==> src/rtl/sram_bank_loader_pkg.sv <==
// Shared network parameters for the SRAM bank loader slice.
// Holds the default bus widths, the layer shape constants and the
// loader FSM state type. No ports.
package sram_bank_loader_pkg;

  localparam int N_BANKS = 64;   // interleaved SRAM banks
  localparam int DATA_W  = 16;   // fixed-point word width
  localparam int ADDR_W  = 12;   // per-bank address (13*200 = 2600 words)
  localparam int LEN_W   = 10;   // vector length (max 784)
  localparam int ROW_W   = 8;    // row count (max 200)

  // Layer shapes of the network being staged into the banks.
  localparam int IMG_LEN = 784;
  localparam int L1_ROWS = 200;
  localparam int L2_LEN  = 200;
  localparam int L2_ROWS = 10;

  typedef enum logic [1:0] {
    IDLE   = 2'd0,
    LOAD   = 2'd1,
    FINISH = 2'd2
  } state_e;

endpackage

==> src/rtl/sram_bank_loader_if.sv <==
// Control, stream and bank-write bundle of the SRAM bank loader.
//   master : issues start/vec_len/num_rows, drives the word stream and
//            observes s_ready, the bank write port and busy/done.
//   slave  : the loader itself.
// Signals:
//   start, vec_len, num_rows  - load request (L words per row, R rows)
//   s_valid, s_data, s_ready  - row-major input stream handshake
//   bank_we, bank_addr,
//   bank_wdata                - one-hot write enable, shared addr/data
//   busy, done                - load in progress / completion pulse
interface sram_bank_loader_if #(
  parameter int N_BANKS = sram_bank_loader_pkg::N_BANKS,
  parameter int DATA_W  = sram_bank_loader_pkg::DATA_W,
  parameter int ADDR_W  = sram_bank_loader_pkg::ADDR_W,
  parameter int LEN_W   = sram_bank_loader_pkg::LEN_W,
  parameter int ROW_W   = sram_bank_loader_pkg::ROW_W
) ();

  logic               start;
  logic [LEN_W-1:0]   vec_len;
  logic [ROW_W-1:0]   num_rows;
  logic               s_valid;
  logic [DATA_W-1:0]  s_data;
  logic               s_ready;
  logic [N_BANKS-1:0] bank_we;
  logic [ADDR_W-1:0]  bank_addr;
  logic [DATA_W-1:0]  bank_wdata;
  logic               busy;
  logic               done;

  modport master (
    output start, vec_len, num_rows, s_valid, s_data,
    input  s_ready, bank_we, bank_addr, bank_wdata, busy, done
  );

  modport slave (
    input  start, vec_len, num_rows, s_valid, s_data,
    output s_ready, bank_we, bank_addr, bank_wdata, busy, done
  );

endinterface

==> src/rtl/sram_bank_loader_bank_addr_gen.sv <==
// Bank select and address generation for the loader.
// Ports:
//   b          - current bank index (word n mod N_BANKS)
//   r          - L mod N_BANKS; banks below r hold one extra word per row
//   j          - offset within the row slice of bank b (n div N_BANKS)
//   base_long  - row base for banks holding q+1 words per row
//   base_short - row base for banks holding q words per row
//   sel        - one-hot bank select decoded from b
//   addr       - bank address: chosen base + j
module bank_addr_gen #(
  parameter int N_BANKS = 64,
  parameter int ADDR_W  = 12,
  parameter int BANK_W  = $clog2(N_BANKS)
) (
  input  logic [BANK_W-1:0]  b,
  input  logic [BANK_W-1:0]  r,
  input  logic [ADDR_W-1:0]  j,
  input  logic [ADDR_W-1:0]  base_long,
  input  logic [ADDR_W-1:0]  base_short,
  output logic [N_BANKS-1:0] sel,
  output logic [ADDR_W-1:0]  addr
);

  logic long_bank;

  // Banks 0..r-1 carry q+1 words per row, the rest carry q.
  assign long_bank = (b < r);
  assign addr      = (long_bank ? base_long : base_short) + j;

  for (genvar gi = 0; gi < N_BANKS; gi++) begin : g_sel
    assign sel[gi] = (b == BANK_W'(gi));
  end

endmodule

==> src/rtl/sram_bank_loader.sv <==
// Scatters a row-major stream of R rows x L words into N_BANKS
// interleaved SRAM banks. Word n of row k lands in bank n mod N_BANKS
// at address k*W(b) + n div N_BANKS, where W(b) is the number of words
// that bank holds per row. The k*W(b) product is replaced by two
// running bases advanced once per row.
// Ports:
//   clk   - single clock, rising edge
//   reset - synchronous, active high
//   bus   - sram_bank_loader_if.slave: request, stream, bank port,
//           busy/done
module sram_bank_loader
  import sram_bank_loader_pkg::*;
#(
  parameter int N_BANKS = sram_bank_loader_pkg::N_BANKS,
  parameter int DATA_W  = sram_bank_loader_pkg::DATA_W,
  parameter int ADDR_W  = sram_bank_loader_pkg::ADDR_W,
  parameter int LEN_W   = sram_bank_loader_pkg::LEN_W,
  parameter int ROW_W   = sram_bank_loader_pkg::ROW_W
) (
  input  logic clk,
  input  logic reset,
  sram_bank_loader_if.slave bus
);

  localparam int BANK_W = $clog2(N_BANKS);
  localparam int STAGES = 1;   // accept -> bank port latency

  state_e state, state_nxt;

  // Job parameters latched at start.
  logic [LEN_W-1:0]   len_q;
  logic [ROW_W-1:0]   rows_q;
  logic [ADDR_W-1:0]  q_q;
  logic [BANK_W-1:0]  r_q;

  // Walk position within the job.
  logic [BANK_W-1:0]  b_q;
  logic [ADDR_W-1:0]  j_q;
  logic [LEN_W-1:0]   n_q;
  logic [ROW_W-1:0]   row_q;
  logic [ADDR_W-1:0]  base_long_q;
  logic [ADDR_W-1:0]  base_short_q;

  // Write stage.
  logic [N_BANKS-1:0] sel, sel_q;
  logic [ADDR_W-1:0]  addr, addr_q;
  logic [DATA_W-1:0]  wdata_q;
  logic [STAGES:0]    vld_pipe;
  logic [STAGES:1]    vld_q;

  logic accept, last_word, last_row, empty_job;
  logic s_ready_c, busy_c, done_c;

  assign accept    = bus.s_valid && (state == LOAD);
  assign last_word = (n_q == len_q - LEN_W'(1));
  assign last_row  = (row_q == rows_q - ROW_W'(1));
  assign empty_job = (bus.vec_len == '0) || (bus.num_rows == '0);

  assign vld_pipe  = {vld_q, accept};

  bank_addr_gen #(
    .N_BANKS (N_BANKS),
    .ADDR_W  (ADDR_W),
    .BANK_W  (BANK_W)
  ) u_addr_gen (
    .b          (b_q),
    .r          (r_q),
    .j          (j_q),
    .base_long  (base_long_q),
    .base_short (base_short_q),
    .sel        (sel),
    .addr       (addr)
  );

  always_comb begin
    state_nxt = state;
    s_ready_c = 1'b0;
    busy_c    = 1'b0;
    done_c    = 1'b0;
    unique case (state)
      IDLE: begin
        // An empty job skips LOAD so done still pulses exactly once.
        if (bus.start) state_nxt = empty_job ? FINISH : LOAD;
      end
      LOAD: begin
        s_ready_c = 1'b1;
        busy_c    = 1'b1;
        if (accept && last_word && last_row) state_nxt = FINISH;
      end
      FINISH: begin
        busy_c    = 1'b1;
        done_c    = 1'b1;
        state_nxt = IDLE;
      end
      default: state_nxt = IDLE;
    endcase
  end

  always_ff @(posedge clk) begin
    if (reset) begin
      state        <= IDLE;
      len_q        <= '0;
      rows_q       <= '0;
      q_q          <= '0;
      r_q          <= '0;
      b_q          <= '0;
      j_q          <= '0;
      n_q          <= '0;
      row_q        <= '0;
      base_long_q  <= '0;
      base_short_q <= '0;
      sel_q        <= '0;
      addr_q       <= '0;
      wdata_q      <= '0;
      vld_q        <= '0;
    end else begin
      state <= state_nxt;
      vld_q <= vld_pipe[STAGES-1:0];

      if (state == IDLE && bus.start) begin
        len_q        <= bus.vec_len;
        rows_q       <= bus.num_rows;
        q_q          <= ADDR_W'(int'(bus.vec_len) / N_BANKS);
        r_q          <= BANK_W'(int'(bus.vec_len) % N_BANKS);
        b_q          <= '0;
        j_q          <= '0;
        n_q          <= '0;
        row_q        <= '0;
        base_long_q  <= '0;
        base_short_q <= '0;
      end else if (accept) begin
        if (last_word) begin
          // Row done: every bank moves on by the number of words it
          // holds per row.
          n_q          <= '0;
          b_q          <= '0;
          j_q          <= '0;
          row_q        <= row_q + ROW_W'(1);
          base_long_q  <= base_long_q + q_q + ADDR_W'(1);
          base_short_q <= base_short_q + q_q;
        end else begin
          n_q <= n_q + LEN_W'(1);
          if (b_q == BANK_W'(N_BANKS - 1)) begin
            b_q <= '0;
            j_q <= j_q + ADDR_W'(1);
          end else begin
            b_q <= b_q + BANK_W'(1);
          end
        end
      end

      if (accept) begin
        sel_q   <= sel;
        addr_q  <= addr;
        wdata_q <= bus.s_data;
      end
    end
  end

  assign bus.s_ready    = s_ready_c;
  assign bus.busy       = busy_c;
  assign bus.done       = done_c;
  assign bus.bank_we    = vld_pipe[STAGES] ? sel_q : '0;
  assign bus.bank_addr  = addr_q;
  assign bus.bank_wdata = wdata_q;

endmodule

==> src/flat_wrapper.sv <==
// flat-port wrapper written by rule: the top's interface ports become plain ports
module sram_bank_loader_flat import sram_bank_loader_pkg::*;
#(
  parameter int N_BANKS = sram_bank_loader_pkg::N_BANKS,
  parameter int DATA_W  = sram_bank_loader_pkg::DATA_W,
  parameter int ADDR_W  = sram_bank_loader_pkg::ADDR_W,
  parameter int LEN_W   = sram_bank_loader_pkg::LEN_W,
  parameter int ROW_W   = sram_bank_loader_pkg::ROW_W
)
  (clk, reset, bus_start, bus_vec_len, bus_num_rows, bus_s_valid, bus_s_data, bus_s_ready, bus_bank_we, bus_bank_addr, bus_bank_wdata, bus_busy, bus_done);
  sram_bank_loader_if #(.N_BANKS(N_BANKS), .DATA_W(DATA_W), .ADDR_W(ADDR_W), .LEN_W(LEN_W), .ROW_W(ROW_W)) bus_i ();
  input  logic clk;
  input  logic reset;
  input wire logic [$bits(bus_i.start)-1:0] bus_start;
  input wire logic [$bits(bus_i.vec_len)-1:0] bus_vec_len;
  input wire logic [$bits(bus_i.num_rows)-1:0] bus_num_rows;
  input wire logic [$bits(bus_i.s_valid)-1:0] bus_s_valid;
  input wire logic [$bits(bus_i.s_data)-1:0] bus_s_data;
  output wire logic [$bits(bus_i.s_ready)-1:0] bus_s_ready;
  output wire logic [$bits(bus_i.bank_we)-1:0] bus_bank_we;
  output wire logic [$bits(bus_i.bank_addr)-1:0] bus_bank_addr;
  output wire logic [$bits(bus_i.bank_wdata)-1:0] bus_bank_wdata;
  output wire logic [$bits(bus_i.busy)-1:0] bus_busy;
  output wire logic [$bits(bus_i.done)-1:0] bus_done;
  assign bus_i.start = bus_start;
  assign bus_i.vec_len = bus_vec_len;
  assign bus_i.num_rows = bus_num_rows;
  assign bus_i.s_valid = bus_s_valid;
  assign bus_i.s_data = bus_s_data;
  assign bus_s_ready = bus_i.s_ready;
  assign bus_bank_we = bus_i.bank_we;
  assign bus_bank_addr = bus_i.bank_addr;
  assign bus_bank_wdata = bus_i.bank_wdata;
  assign bus_busy = bus_i.busy;
  assign bus_done = bus_i.done;
  sram_bank_loader #(.N_BANKS(N_BANKS), .DATA_W(DATA_W), .ADDR_W(ADDR_W), .LEN_W(LEN_W), .ROW_W(ROW_W)) u_core (.clk(clk), .reset(reset), .bus(bus_i));
endmodule
==> config.mk <==
export PLATFORM = asap7
export DESIGN_NAME = sram_bank_loader_flat
export DESIGN_NICKNAME = d
export VERILOG_FILES = /design/src/rtl/sram_bank_loader_pkg.sv /design/src/rtl/sram_bank_loader_if.sv /design/src/rtl/sram_bank_loader_bank_addr_gen.sv /design/src/rtl/sram_bank_loader.sv /design/src/flat_wrapper.sv
export SDC_FILE = /design/constraint.sdc
export NUM_CORES = 1
export LEC_CHECK = 0
export BUFFER_PORTS_ARGS = -buffer_cell BUFx2_ASAP7_75t_R
export CORE_MARGIN = 3
export CORE_UTILIZATION = 47
export CORNER = BC
export CTS_BUF_LIST = BUFx4_ASAP7_75t_R
export CTS_CLUSTER_SIZE = 14
export DETAILED_ROUTE_END_ITERATION = 12
export PLACE_DENSITY = 0.8
export SETUP_SLACK_MARGIN = 10.0
export SLEW_MARGIN = 20
export SYNTH_ARGS = -nofsm -noshare
export SYNTH_HDL_FRONTEND = slang
export SYNTH_SLANG_ARGS = --single-unit
==> constraint.sdc <==
# times in ps, capacitances in fF
create_clock -name clk -period 454 [get_ports clk]
set_clock_uncertainty 10 [all_clocks]
set_input_delay 0 -clock clk [delete_from_list [all_inputs] [get_ports clk]]
set_output_delay 0 -clock clk [all_outputs]
set_load 0.5 [all_outputs]
# Yosys cells after proc, flatten, opt, wreduce, memory -nomap -nowiden
# Cells that the tools add are included.
dict set report op_classes {
  mux 14
  n_lt_le_gt_ge 1
  n_eq_ne 69
  reduce_logical 15
  add_sub_neg 10
}
# operator n
set ops {}
lappend ops {{6-bit == test (second input constant)} 32}
lappend ops {{6-bit by 5-bit == test with 1-bit output (second input constant)} 16}
lappend ops {{64-bit 2-to-1 mux} 1}
lappend ops {{6-bit by 4-bit == test with 1-bit output (second input constant)} 8}
lappend ops {{12-bit 2-to-1 mux} 3}
lappend ops {{12-bit by 1-bit adder with 12-bit output (second input constant)} 2}
lappend ops {{12-bit by 4-bit adder with 12-bit output} 2}
lappend ops {{6-bit by 3-bit == test with 1-bit output (second input constant)} 4}
lappend ops {{12-bit adder} 1}
lappend ops {{6-bit by 2-bit == test with 1-bit output (second input constant)} 2}
lappend ops {{6-bit 2-to-1 mux} 2}
lappend ops {{10-bit by 1-bit adder with 10-bit output (second input constant)} 1}
lappend ops {{10-bit == test} 1}
lappend ops {{10-bit logical NOT} 1}
lappend ops {{10-bit 2-to-1 mux} 1}
lappend ops {{10-bit by 1-bit subtractor with 10-bit output (second input constant)} 1}
lappend ops {{8-bit by 1-bit adder with 8-bit output (second input constant)} 1}
lappend ops {{8-bit == test} 1}
lappend ops {{8-bit logical NOT} 1}
lappend ops {{8-bit by 1-bit subtractor with 8-bit output (second input constant)} 1}
lappend ops {{6-bit by 1-bit adder with 6-bit output (second input constant)} 1}
lappend ops {{6-bit by 1-bit == test with 1-bit output (second input constant)} 1}
lappend ops {{6-bit logical NOT} 1}
lappend ops {{6-bit < comparator} 1}
lappend ops {{other kinds (12)} 23}
dict set report totals {
  output_inout_bits 95
  register_bits 183
  word_cells 124
}

# Depth between registers and ports, before layout
# Gate-level depths: netlist (run 1).
dict set report depth {
  word_depth 6
  ltp_mapped 12
  depth_no_buf 10
}

# Modules after synthesis
# A second synthesis (run 1) with hierarchy kept.
dict set report unflattened {
  hier_cells 1148
  area_unflattened_um2 144.094
}
# mod area_per_inst_um2 seq_area_each_um2 n_inst cells_each
set modules_own_cells {}
lappend modules_own_cells {sram_bank_loader 119.264 50.447 1 908}
lappend modules_own_cells {bank_addr_gen 24.830 0.000 1 240}

# Worst setup path after synthesis (run 1)
# OpenSTA, ideal clock, no wires.
dict set report synth_path {
  kind {register to register}
  start {register u_core.r_q[2] (netlist name)}
  end {register u_core.base_short_q[11]}
  t_required_ps 429.0
  setup_ps 15.0
  n_path_buf 2
  arrival_ps 317.0
  setup_slack_ps 111.9
  synth_period_minus_slack_ps 342.1
  path_stages_with_launch 13
  path_cell_list {DFFHQNx1 -> BUFx3 -> AND4x2 -> AND3x4 -> XNOR2x2 -> AND2x2 -> AO21x1 -> OR5x1 -> OR5x1 -> BUFx2 -> OR4x1 -> XOR2x2 -> AND2x2}
}
# element line
set synth_lines {}
lappend synth_lines {{to (signal assigned)} sram_bank_loader.sv:140} ;# base_short_q <= base_short_q + q_q;
lappend synth_lines {{to (decl)} sram_bank_loader.sv:42} ;# logic [ADDR_W-1:0] base_short_q;

==> results of run 1 <==
==> worst max-delay path by stage <==
stage | startpoint | endpoint | slack [ps] | cells after the start
2_1_floorplan | u_core.r_q[2]$_SDFFE_PP0P_ | u_core.base_short_q[11]$_SDFFE_PP0P_ | 112 | 12
3_3_place_gp | u_core.len_q[5]$_SDFFE_PP0P_ | u_core.bus.bank_addr[9]$_SDFFE_PP0P_ | 85 | 11
3_5_place_dp | u_core.len_q[5]$_SDFFE_PP0P_ | u_core.bus.bank_addr[9]$_SDFFE_PP0P_ | 82 | 11
4_1_cts | u_core.len_q[5]$_SDFFE_PP0P_ | u_core.bus.bank_addr[9]$_SDFFE_PP0P_ | 82 | 11
5_1_grt | u_core.len_q[5]$_SDFFE_PP0P_ | u_core.bus.bank_addr[9]$_SDFFE_PP0P_ | 67 | 11
6_report | u_core.len_q[5]$_SDFFE_PP0P_ | u_core.bus.bank_addr[9]$_SDFFE_PP0P_ | 77 | 11
==> logic make-up (layout without fill, tap and decap cells) <==
kind of cell	count (synthesis)	after routing	share of synthesized area, %
AND/OR/NAND/NOR	448	448	30.3
XOR/XNOR	48	48	5.64
flip-flops	173	173	36.8
AO/OA/AOI/OAI	208	208	19.0
adder cells (fa/ha/maj)	11	11	1.37
buffers and inverters	152	432	6.82
==> metrics by stage <==
| stage | hold WS, ps | utilization, % | power, mW | std cells | setup WS, ps |
|---|---|---|---|---|---|
| 2_1_floorplan | -13.7 | - | 0.841 | 1040 | 112 |
| 3_3_place_gp | 8.91 | 51.1 | 0.867 | 1230 | 85.0 |
| 3_5_place_dp | 9.16 | 51.1 | 0.869 | 1230 | 82.2 |
| 4_1_cts | 0.797 | 57.3 | 1.25 | 1444 | 81.7 |
| 5_1_grt | 2.79 | 57.3 | 1.28 | 1444 | 67.2 |
| 6_report | 4.01 | 57.3 | 1.26 | 1444 | 76.6 |
==> worst register-to-register path: stages, from the launching register on <==
cell and delay, ps:
DFFHQNx1 65, XNOR2x1 26, AND2x2 19, AND4x1 46
BUFx3 34, NOR3x1 24, OR3x1 29, AND4x1 14
AO221x1 23, AO32x1 36, NAND2x1 15, AND5x1 29
==> Yosys cell counts <==
cell / n
AND4x1: 7
AND3x4: 1
BUFx4f: 5
DFFHQNx1: 173
AND5x2: 1
AO221x1: 3
AO32x1: 5
BUFx3: 6
XNOR2x1: 2
OA21x2: 18
OA211x2: 53
AND2x2: 106
OA22x2: 2
AO21x2: 1
FAx1: 6
OR4x1: 22
INVx1: 74
AOI21x1: 5
OR3x1: 45
XNOR2x2: 24
AND3x1: 52
NOR3x1: 13
AND5x1: 3
BUFx2: 63
BUFx6f: 2
AO211x2: 4
OAI21x1: 23
XOR2x2: 22
INVx2: 2
AND4x2: 1
OR5x1: 7
NAND3x1: 5
AO21x1: 26
OAI22x1: 63
NOR2x1: 82
MAJx2: 5
AOI211x1: 2
OR2x2: 37
AO22x1: 1
AO31x2: 2
NAND2x1: 66
==> metal layers <==
metal / vias up / global-route usage, %
M7: - / 0
M6: 0 / 0
M5: 2 / 2.63
M4: 126 / 2.52
M3: 646 / 14.8
M2: 5682 / 16.0
M1: 4063 / -
==> state kept, by name, indices dropped and copies added, names as in the netlist <==
| signal | count |
|---|---|
| u_core.b_q | 6 |
| u_core.base_long_q | 12 |
| u_core.base_short_q | 12 |
| u_core.bus.bank_addr | 12 |
| u_core.bus.bank_wdata | 16 |
| u_core.j_q | 12 |
| u_core.len_q | 5 |
| u_core.n_q | 10 |
| u_core.r_q | 5 |
| u_core.row_q | 8 |
| u_core.rows_q | 8 |
| u_core.sel_q | 64 |
| u_core.state | 2 |
| u_core.vld_q | 1 |
==> where the power goes <==
group	total (mW)	switching, mW	internal (mW)
Sequential	0.609	0.0188	0.591
Clock	0.366	0.247	0.120
Combinational	0.281	0.135	0.146
==> layout make-up <==
cell class | instances | area, µm² | share of cell area, %
Sequential cell | 173 | 50.5 | 31.0
Tap cell | 124 | 3.62 | 2.22
Clock inverter | 15 | 2.64 | 1.62
Multi-Input combinational cell | 715 | 77.3 | 47.4
Clock buffer | 17 | 1.74 | 1.06
Timing Repair Buffer | 324 | 23.9 | 14.6
Inverter | 76 | 3.37 | 2.07
==> out/results.tsv, run 1 <==
metric	value	unit
synth.largest_area_cell	DFFHQNx1	
hold_depth	7	
grt_pass1_wl	5.12	mm
grt_usage	7.41	%
fmax	2650	MHz
cts_made_buffers	17	
antenna_cells	0	
max-vdd-ir-drop	3000	µV
drive_gt1_share	48.3	%
start_kind	flop	
fin_area	163	µm²
critPathMaxFanout	13	
relSlewSlack	49.9	%
grt_pass1_vias	9600	
routed-wl-m3	1.61	mm
final_cell_mix	314 x BUFx2, 172 x DFFHQNx1, 106 x AND2x2	
period_share	83.1	%
r2r_setup_slack	77	ps
cts_resized	0	
rows	62	
crit_type	reg -> reg	
start_util	48.1	%
ctsRootBufferMaster	BUFx4	
die_area	532	µm²
cp_top_family	simple AND/OR/NAND/NOR gates	
io_pins	133	
fill_cells	1270	
syn_nets	1084	
dpl-instance-area	145	µm²
hold_viol	0	
area_growth	19.0	%
rr_endpoint	u_core.bus.bank_addr[9]$_SDFFE_PP0P_	
hp-start	reset	
cp_cell_sequence	XNOR2x1, AND2x2, AND4x1, BUFx3, NOR3x1, OR3x1, AND4x1, AO221x1, AO32x1, NAND2x1, AND5x1	
rsz0062_at_grt	no	
final_nets	1351	
drt-initial-drc-count	258	
drv_slew	0	
drc	0	
crit_slowest_cell	DFFHQNx1	
clockBufferDepth	2	
postSynthAreaPerCell	0.132	µm²
leakage	102	nW
fin_tns_setup	0	ps
max-cap-violations	0	
r2r_cells	11	
reg2reg_from	u_core.len_q[5]$_SDFFE_PP0P_	
end_kind	flop	
setup_viol	0	
worst_slew_pin_slew	160	ps
yosysTopAreaCellShare	36.8	%
gp_congestion	0.563	
crit_buf_inv	1	
vias	10500	
avgRoutedWirePerCell	2.31	µm
clk_pin_slew	23	ps
htreeDepth	4	
cts_hold_buf	182	
ys_ff_latch	173	
grt-ovfl-total	0	
synth_area	137	µm²
outcome	complete, no violations	
cts_tree	built	
powerDensity	7710	mW/mm²
dr.pass1.iters	4	
clock_sinks	173	
synth_warnings	1	
core_area	285	µm²
dr_wl_m4	347	µm
clk_latency	59	ps
min_path_type	in -> reg	
io_buffers	132	
dieHeight	23.1	µm
synthDistinctLibCells	41	
min_to	u_core.state[0]$_SDFFE_PP0P_	
final_common_cell	BUFx2	
timing.final.crit_period	377	ps
m2Wirelength	1.21	mm
ant_nets	0	
drt_wl_total	3.34	mm
dp_hpwl	2.25	mm
vias_per_cell	7.28	
worstPathRequired	493	ps
cp_slowest_stage_delay	65	ps
syn_inst	1040	
synth_area_leaders	DFFHQNx1 37%, AND2x2 6.8%, OAI22x1 6.7%, NOR2x1 5.2%, OA211x2 4.5%	
grt_start_max_net_pins	61	
die_w	23.1	µm
cp_common_cell	AND4x1	
critPathArrivalTime	416	ps
synth-seq-area-share	36.8	%
cts_setup_buffers	0	
No activity file was read; power rests on OpenSTA's default activity.
==> run 2, diff against run 1 <==
--- a/config.mk
+++ b/config.mk
@@ -5,6 +5,7 @@
 export SDC_FILE = /design/constraint.sdc
 export NUM_CORES = 1
 export LEC_CHECK = 0
+export ABC_AREA = 1
 export BUFFER_PORTS_ARGS = -buffer_cell BUFx2_ASAP7_75t_R
 export CORE_MARGIN = 3
 export CORE_UTILIZATION = 47
@@ -12,7 +13,7 @@
 export CTS_BUF_LIST = BUFx4_ASAP7_75t_R
 export CTS_CLUSTER_SIZE = 14
 export DETAILED_ROUTE_END_ITERATION = 12
-export PLACE_DENSITY = 0.8
+export PLACE_DENSITY = 0.83
 export SETUP_SLACK_MARGIN = 10.0
 export SLEW_MARGIN = 20
 export SYNTH_ARGS = -nofsm -noshare
==> constraint.sdc (replaced) <==
# times in ps, capacitances in fF
create_clock -name clk -period 340 [get_ports clk]
set_clock_uncertainty 10 [all_clocks]
set_input_delay 0 -clock clk [delete_from_list [all_inputs] [get_ports clk]]
set_output_delay 0 -clock clk [all_outputs]
set_load 0.5 [all_outputs]
==> run 2 against run 1 <==
Flip-flop and latch count did not move. Wire length rose by 13%. First-iteration DRC count fell by 10%. Clock power rose by 46%. Cell count rose by 20%. Critical path type unchanged. Count of clock-buffer cells in the layout did not move. Sequential power rose by 32%. Hold slack got worse by 0.66 ps. Non-clock buffer count rose by 72. Power rose by 43%. Largest power group unchanged. Synthesized cell count rose by 20%.
==> out/results.tsv, run 2 <==
metric	value	unit
crit_start	u_core.r_q[1]$_SDFFE_PP0P_	
ys_top_cells_by_count	190 x INVx1, 173 x DFFHQNx1, 134 x NOR2x1	
io_pins	133	
drt-initial-drc-count	231	
yosysTopAreaCellShare	33.2	%
powerDensity	9620	mW/mm²
critPathArrivalTime	363	ps
hold_viol	0	
gp_congestion	0.569	
ant_nets	0	
end_kind	flop	
syn_nets	1293	
r2r_cells	14	
hp-start	bus_vec_len[4]	
synthDistinctLibCells	38	
rsz0062_at_grt	yes	
clockBufferDepth	2	
synth_area_leaders	DFFHQNx1 33%, NOR2x1 7.7%, AOI21x1 7.3%, XOR2x2 6.3%, INVx1 5.5%	
worst_slack	12.6	ps
worst_slew_pin_slew	162	ps
clk_latency	61	ps
dp_hpwl	2.52	mm
cts_made_buffers	17	
postSynthAreaPerCell	0.122	µm²
crit_buf_inv	1	
dp_slack	10.4	ps
start_util	48.3	%
cp_common_cell	NOR2x1	
grt_pass1_vias	10700	
crit_slowest_cell	DFFHQNx1	
grt-ovfl-total	0	
cp_slowest_stage_delay	48	ps
layout.cells.non_filler	1736	
drv_slew	0	
dieHeight	24.0	µm
leakage	123	nW
final_common_cell	BUFx2	
crit_type	reg -> reg	
final_nets	1637	
synth_area	152	µm²
grt_usage	7.57	%
drc	0	
area_growth	22.7	%
reg2reg_from	u_core.r_q[1]$_SDFFE_PP0P_	
worstPathRequired	376	ps
relSlewSlack	49.4	%
clk_pin_slew	27	ps
async_flop_share	0	%
die_w	24.0	µm
setup_viol	0	
io_buffers	132	
synth_warnings	1	
grt_start_max_net_pins	108	
min_path_type	in -> reg	
outcome	complete, no violations	
max-vdd-ir-drop	3710	µV
cp_top_family	simple AND/OR/NAND/NOR gates	
core_area	315	µm²
regMostFlops	u_core.sel_q	
drive_gt1_share	45.5	%
final_cell_mix	333 x BUFx2, 183 x INVx1, 169 x DFFHQNx1	
use_m4	2.23	%
synth-seq-area-share	33.2	%
timing.final.crit_period	327	ps
top_usage_layer	M2	
use_m2	16.9	%
vias	11900	
critPathMaxFanout	10	
rows	65	
grt_pass1_wl	5.67	mm
dr.pass1.iters	4	
ctsRootBufferMaster	BUFx4	
use_m3	15.6	%
hold_depth	7	
cp.depth	14	
syn_inst	1249	
period_share	96.3	%
clock_sinks	173	
dpl.cell_count	1470	
drt_wl_total	3.78	mm
fmax	3050	MHz
cp_cell_sequence	NAND2x2, NOR2x1, NAND2x1, NOR2x1, NAND2x1, NOR2x1, NAND2x2, NOR2x2, OAI21x1, AND3x2, NAND3x2, BUFx6f, OR2x2, AOI21x1	
fin_util	59.2	%
antenna_cells	0	
start_kind	flop	
vias_per_cell	6.84	
avgRoutedWirePerCell	2.18	µm
cts_tree	built	
post-synth-top-count-cell	INVx1	
synth.largest_area_cell	DFFHQNx1	
htreeDepth	4	
fin_tns_setup	0	ps
largest_reg_flops	64	
die_area	575	µm²
synthFlopType	DFFHQNx1	
max-cap-violations	0	
ys_ff_latch	173	
run 2: cell families after synthesis:
family / synth area share [%]
compound gates: 24.2
simple gates: 25.2
fa+ha+maj: 0.806
xor+xnor: 7.09
buf+inv: 9.47
flops: 33.2
run 2: cell type report:
cell class / count / area [µm²]
Fill cell: 1396 / 128
Clock inverter: 15 / 3.12
Timing Repair Buffer: 396 / 30.5
Sequential cell: 173 / 50.5
Clock buffer: 17 / 1.74
Tap cell: 130 / 3.79
Inverter: 194 / 8.65
Multi-Input combinational cell: 811 / 88.1
run 2: final timing paths:
| check | endpoint | slack (ps) |
|---|---|---|
| setup / recovery | u_core.base_short_q[6]$_SDFFE_PP0P_ | 13 |
| hold / removal | u_core.r_q[4]$_SDFFE_PP0P_ | 3 |
| setup reg to reg | u_core.base_short_q[6]$_SDFFE_PP0P_ | 13 |
| hold reg to reg | u_core.base_short_q[2]$_SDFFE_PP0P_ | 27 |
run 2: metrics by stage:
stage	power, mW	cell area [µm²]	hold WS, ps
final	1.79	186	3.35
after global routing	1.83	186	0.718
after CTS	1.77	182	0.0454
after detailed placement	1.21	163	6.50
after global placement	1.21	163	6.24
after floorplan	1.16	152	-8.47
run 2: per-layer routing:
metal	vias up	wire, µm
M1	4687	-
M2	6356	1410
M3	743	1870
M4	81	398
M5	0	105
M6	0	0
M7	-	0
run 2: tightest hold or removal path, stage by stage:
cell    delay [ps]
BUFx2           10
BUFx2           12
BUFx2           12
BUFx2           13
BUFx2           13
OA21x2          16
BUFx2           12
run 2: report_power, final:
group	switching (mW)	total [mW]	internal, mW
combinational	0.234	0.454	0.220
clock	0.361	0.533	0.172
sequential	0.0152	0.805	0.790
run 2: timing repair:
item                       CTS  global route
gates resized for setup      2            27
pin swaps                    0            22
cloned                       0             2
hold endpoints to repair    44             3
setup buffers                1            30
hold buffers               198             3
setup endpoints to repair    9            59
==> run 3, diff against run 2 <==
--- a/config.mk
+++ b/config.mk
@@ -5,7 +5,6 @@
 export SDC_FILE = /design/constraint.sdc
 export NUM_CORES = 1
 export LEC_CHECK = 0
-export ABC_AREA = 1
 export BUFFER_PORTS_ARGS = -buffer_cell BUFx2_ASAP7_75t_R
 export CORE_MARGIN = 3
 export CORE_UTILIZATION = 47
==> run 3 against run 2 <==
Maximum frequency is 2.8% lower. Core utilization rose by 0.64 points. Count of clock-buffer cells in the layout up 3. Critical path depth fell by 1. Via count down 9.0%. Flip-flop and latch count unchanged. Sequential share of layout area up 2.5 points. Clock power fell by 4.9%. Largest cell class unchanged.
==> out/results.tsv, run 3 (same netlist as run 1, synthesis figures left out) <==
metric	value	unit
drv_slew	0	
cp_cell_sequence	BUFx6f, XNOR2x1, AND2x2, AO32x1, BUFx6f, OA211x2, OR3x1, AO31x2, BUFx6f, OA211x2, NOR2x2, OA22x2, AND5x1	
final_common_cell	BUFx2	
critPathMaxFanout	7	
fill_cells	1279	
clock_sinks	173	
io_buffers	132	
drive_gt1_share	51.5	%
die_w	23.1	µm
fmax	2970	MHz
largest_reg_flops	64	
cp_common_cell	BUFx6f	
start_kind	flop	
relSlewSlack	51.5	%
vias	10800	
max-cap-violations	0	
final_nets	1420	
grt-ovfl-total	0	
gp_congestion	0.557	
worstPathRequired	378	ps
area_growth	24.4	%
ctsRootBufferMaster	BUFx4	
rsz0062_at_grt	yes	
crit_slowest_cell	DFFHQNx1	
regMostFlops	u_core.sel_q	
powerDensity	10200	mW/mm²
htreeDepth	4	
hold_viol	0	
grt_start_max_net_pins	67	
drt_wl_total	3.44	mm
rows	62	
io_pins	133	
dr.pass1.iters	6	
start_util	48.1	%
m2Wirelength	1.21	mm
outcome	complete, no violations	
drc	0	
dieHeight	23.1	µm
end_kind	flop	
critPathArrivalTime	375	ps
cts_made_buffers	17	
cp_top_family	compound AO/OA/AOI/OAI gates	
clockBufferDepth	2	
cp_slowest_stage_delay	47	ps
setup_viol	0	
clk_pin_slew	27	ps
grt_usage	7.52	%
die_area	532	µm²
dr_wl_m4	350	µm
leakage	112	nW
routed-wl-m3	1.71	mm
worst_slew_pin_slew	155	ps
cts_tree	built	
grt_pass1_wl	5.19	mm
core_area	285	µm²
avgRoutedWirePerCell	2.27	µm
antenna_cells	0	
dp_hpwl	2.27	mm
timing.final.crit_period	337	ps
dpl.cell_count	1266	
clk_latency	61	ps
ant_nets	0	
drt-initial-drc-count	211	
period_share	99.1	%
final_cell_mix	314 x BUFx2, 172 x DFFHQNx1, 105 x AND2x2	
crit_type	reg -> reg	
grt_pass1_vias	9963	
fin_tns_setup	0	ps
layout.cells.non_filler	1513	
max-vdd-ir-drop	4040	µV
min_path_type	in -> reg	
crit_buf_inv	3	
vias_per_cell	7.13	
-- run 3: cell count changes in the layout (fill, tap and decap cells not counted), sizes merged, moves of 21 or more --
cell	delta
AO22	-25
AO32	-32
AOI21	-90
INV	-118
NAND2	-25
NOR2	-56
OA21	-58
OA211	+49
OAI21	-26
OAI22	+62
OR3	+44
XNOR2	+21
XOR2	-40
-- run 3: final cells by class --
cell class              instances  area (µm²)  area share (%)
multi-input cells             715        78.1            45.8
flip-flops and latches        173        50.5            29.6
repair buffers                393        30.9            18.1
well taps                     124        3.62            2.12
inverters                      76        3.37            1.98
clock inverters                12        2.06            1.21
clock buffers                  20        2.04            1.20
-- run 3: worst register-to-register path, stage by stage, from the launching register on --
cell	delay [ps]
DFFHQNx1	47
BUFx6f	19
XNOR2x1	15
AND2x2	17
AO32x1	30
BUFx6f	20
OA211x2	27
OR3x1	25
AO31x2	18
BUFx6f	13
OA211x2	26
NOR2x2	11
OA22x2	17
AND5x1	29
-- run 3: final timing paths --
kind | from | end | cells after the start | slack, ps
setup reg to reg | u_core.len_q[5]$_SDFFE_PP0P_ | u_core.bus.bank_addr[10]$_SDFFE_PP0P_ | 13 | 3
hold reg to reg | u_core.base_short_q[10]$_SDFFE_PP0P_ | u_core.base_short_q[10]$_SDFFE_PP0P_ | 2 | 38
setup / recovery | u_core.len_q[5]$_SDFFE_PP0P_ | u_core.bus.bank_addr[10]$_SDFFE_PP0P_ | 13 | 3
hold / removal | bus_s_valid | u_core.vld_q$_SDFF_PP0_ | 4 | 5
-- run 3: per-layer routing --
metal  vias up  part of all wire (%)  track usage, %
M2        5797                    35            15.4
M1        4200                     -               -
M7           -                     0               0
M4         144                    10            2.72
M6           0                  0.12               0
M5           4                   4.9            2.61
M3         649                    50            15.7
-- run 3: what timing repair did --
action                                 CTS  global route
pin swaps                               14            33
endpoints found under the hold margin   51             1
gates cloned                             1             2
setup buffers                           14            16
hold buffers                           181             1
resized for setup                        6            13
setup endpoints to repair                9            16
-- run 3: per-stage QoR --
stage	setup WS [ps]	cell area (µm²)	power (mW)	utilization, %	hold WS [ps]
3_5_place_dp	0.494	149	1.18	52.4	12.6
5_1_grt	-4.57	170	1.78	59.9	3.89
6_report	3.13	170	1.74	59.9	4.76
4_1_cts	5.01	168	1.71	59.0	0.194
2_1_floorplan	5.01	137	1.12	-	-13.7
3_3_place_gp	4.83	149	1.17	52.4	12.5
-- run 3: power breakdown --
part           switching (mW)  leakage [nW]  total (mW)  internal (mW)
sequential             0.0174          28.5       0.806          0.789
combinational           0.199          80.9       0.427          0.228
clock                   0.330          2.78       0.507          0.177
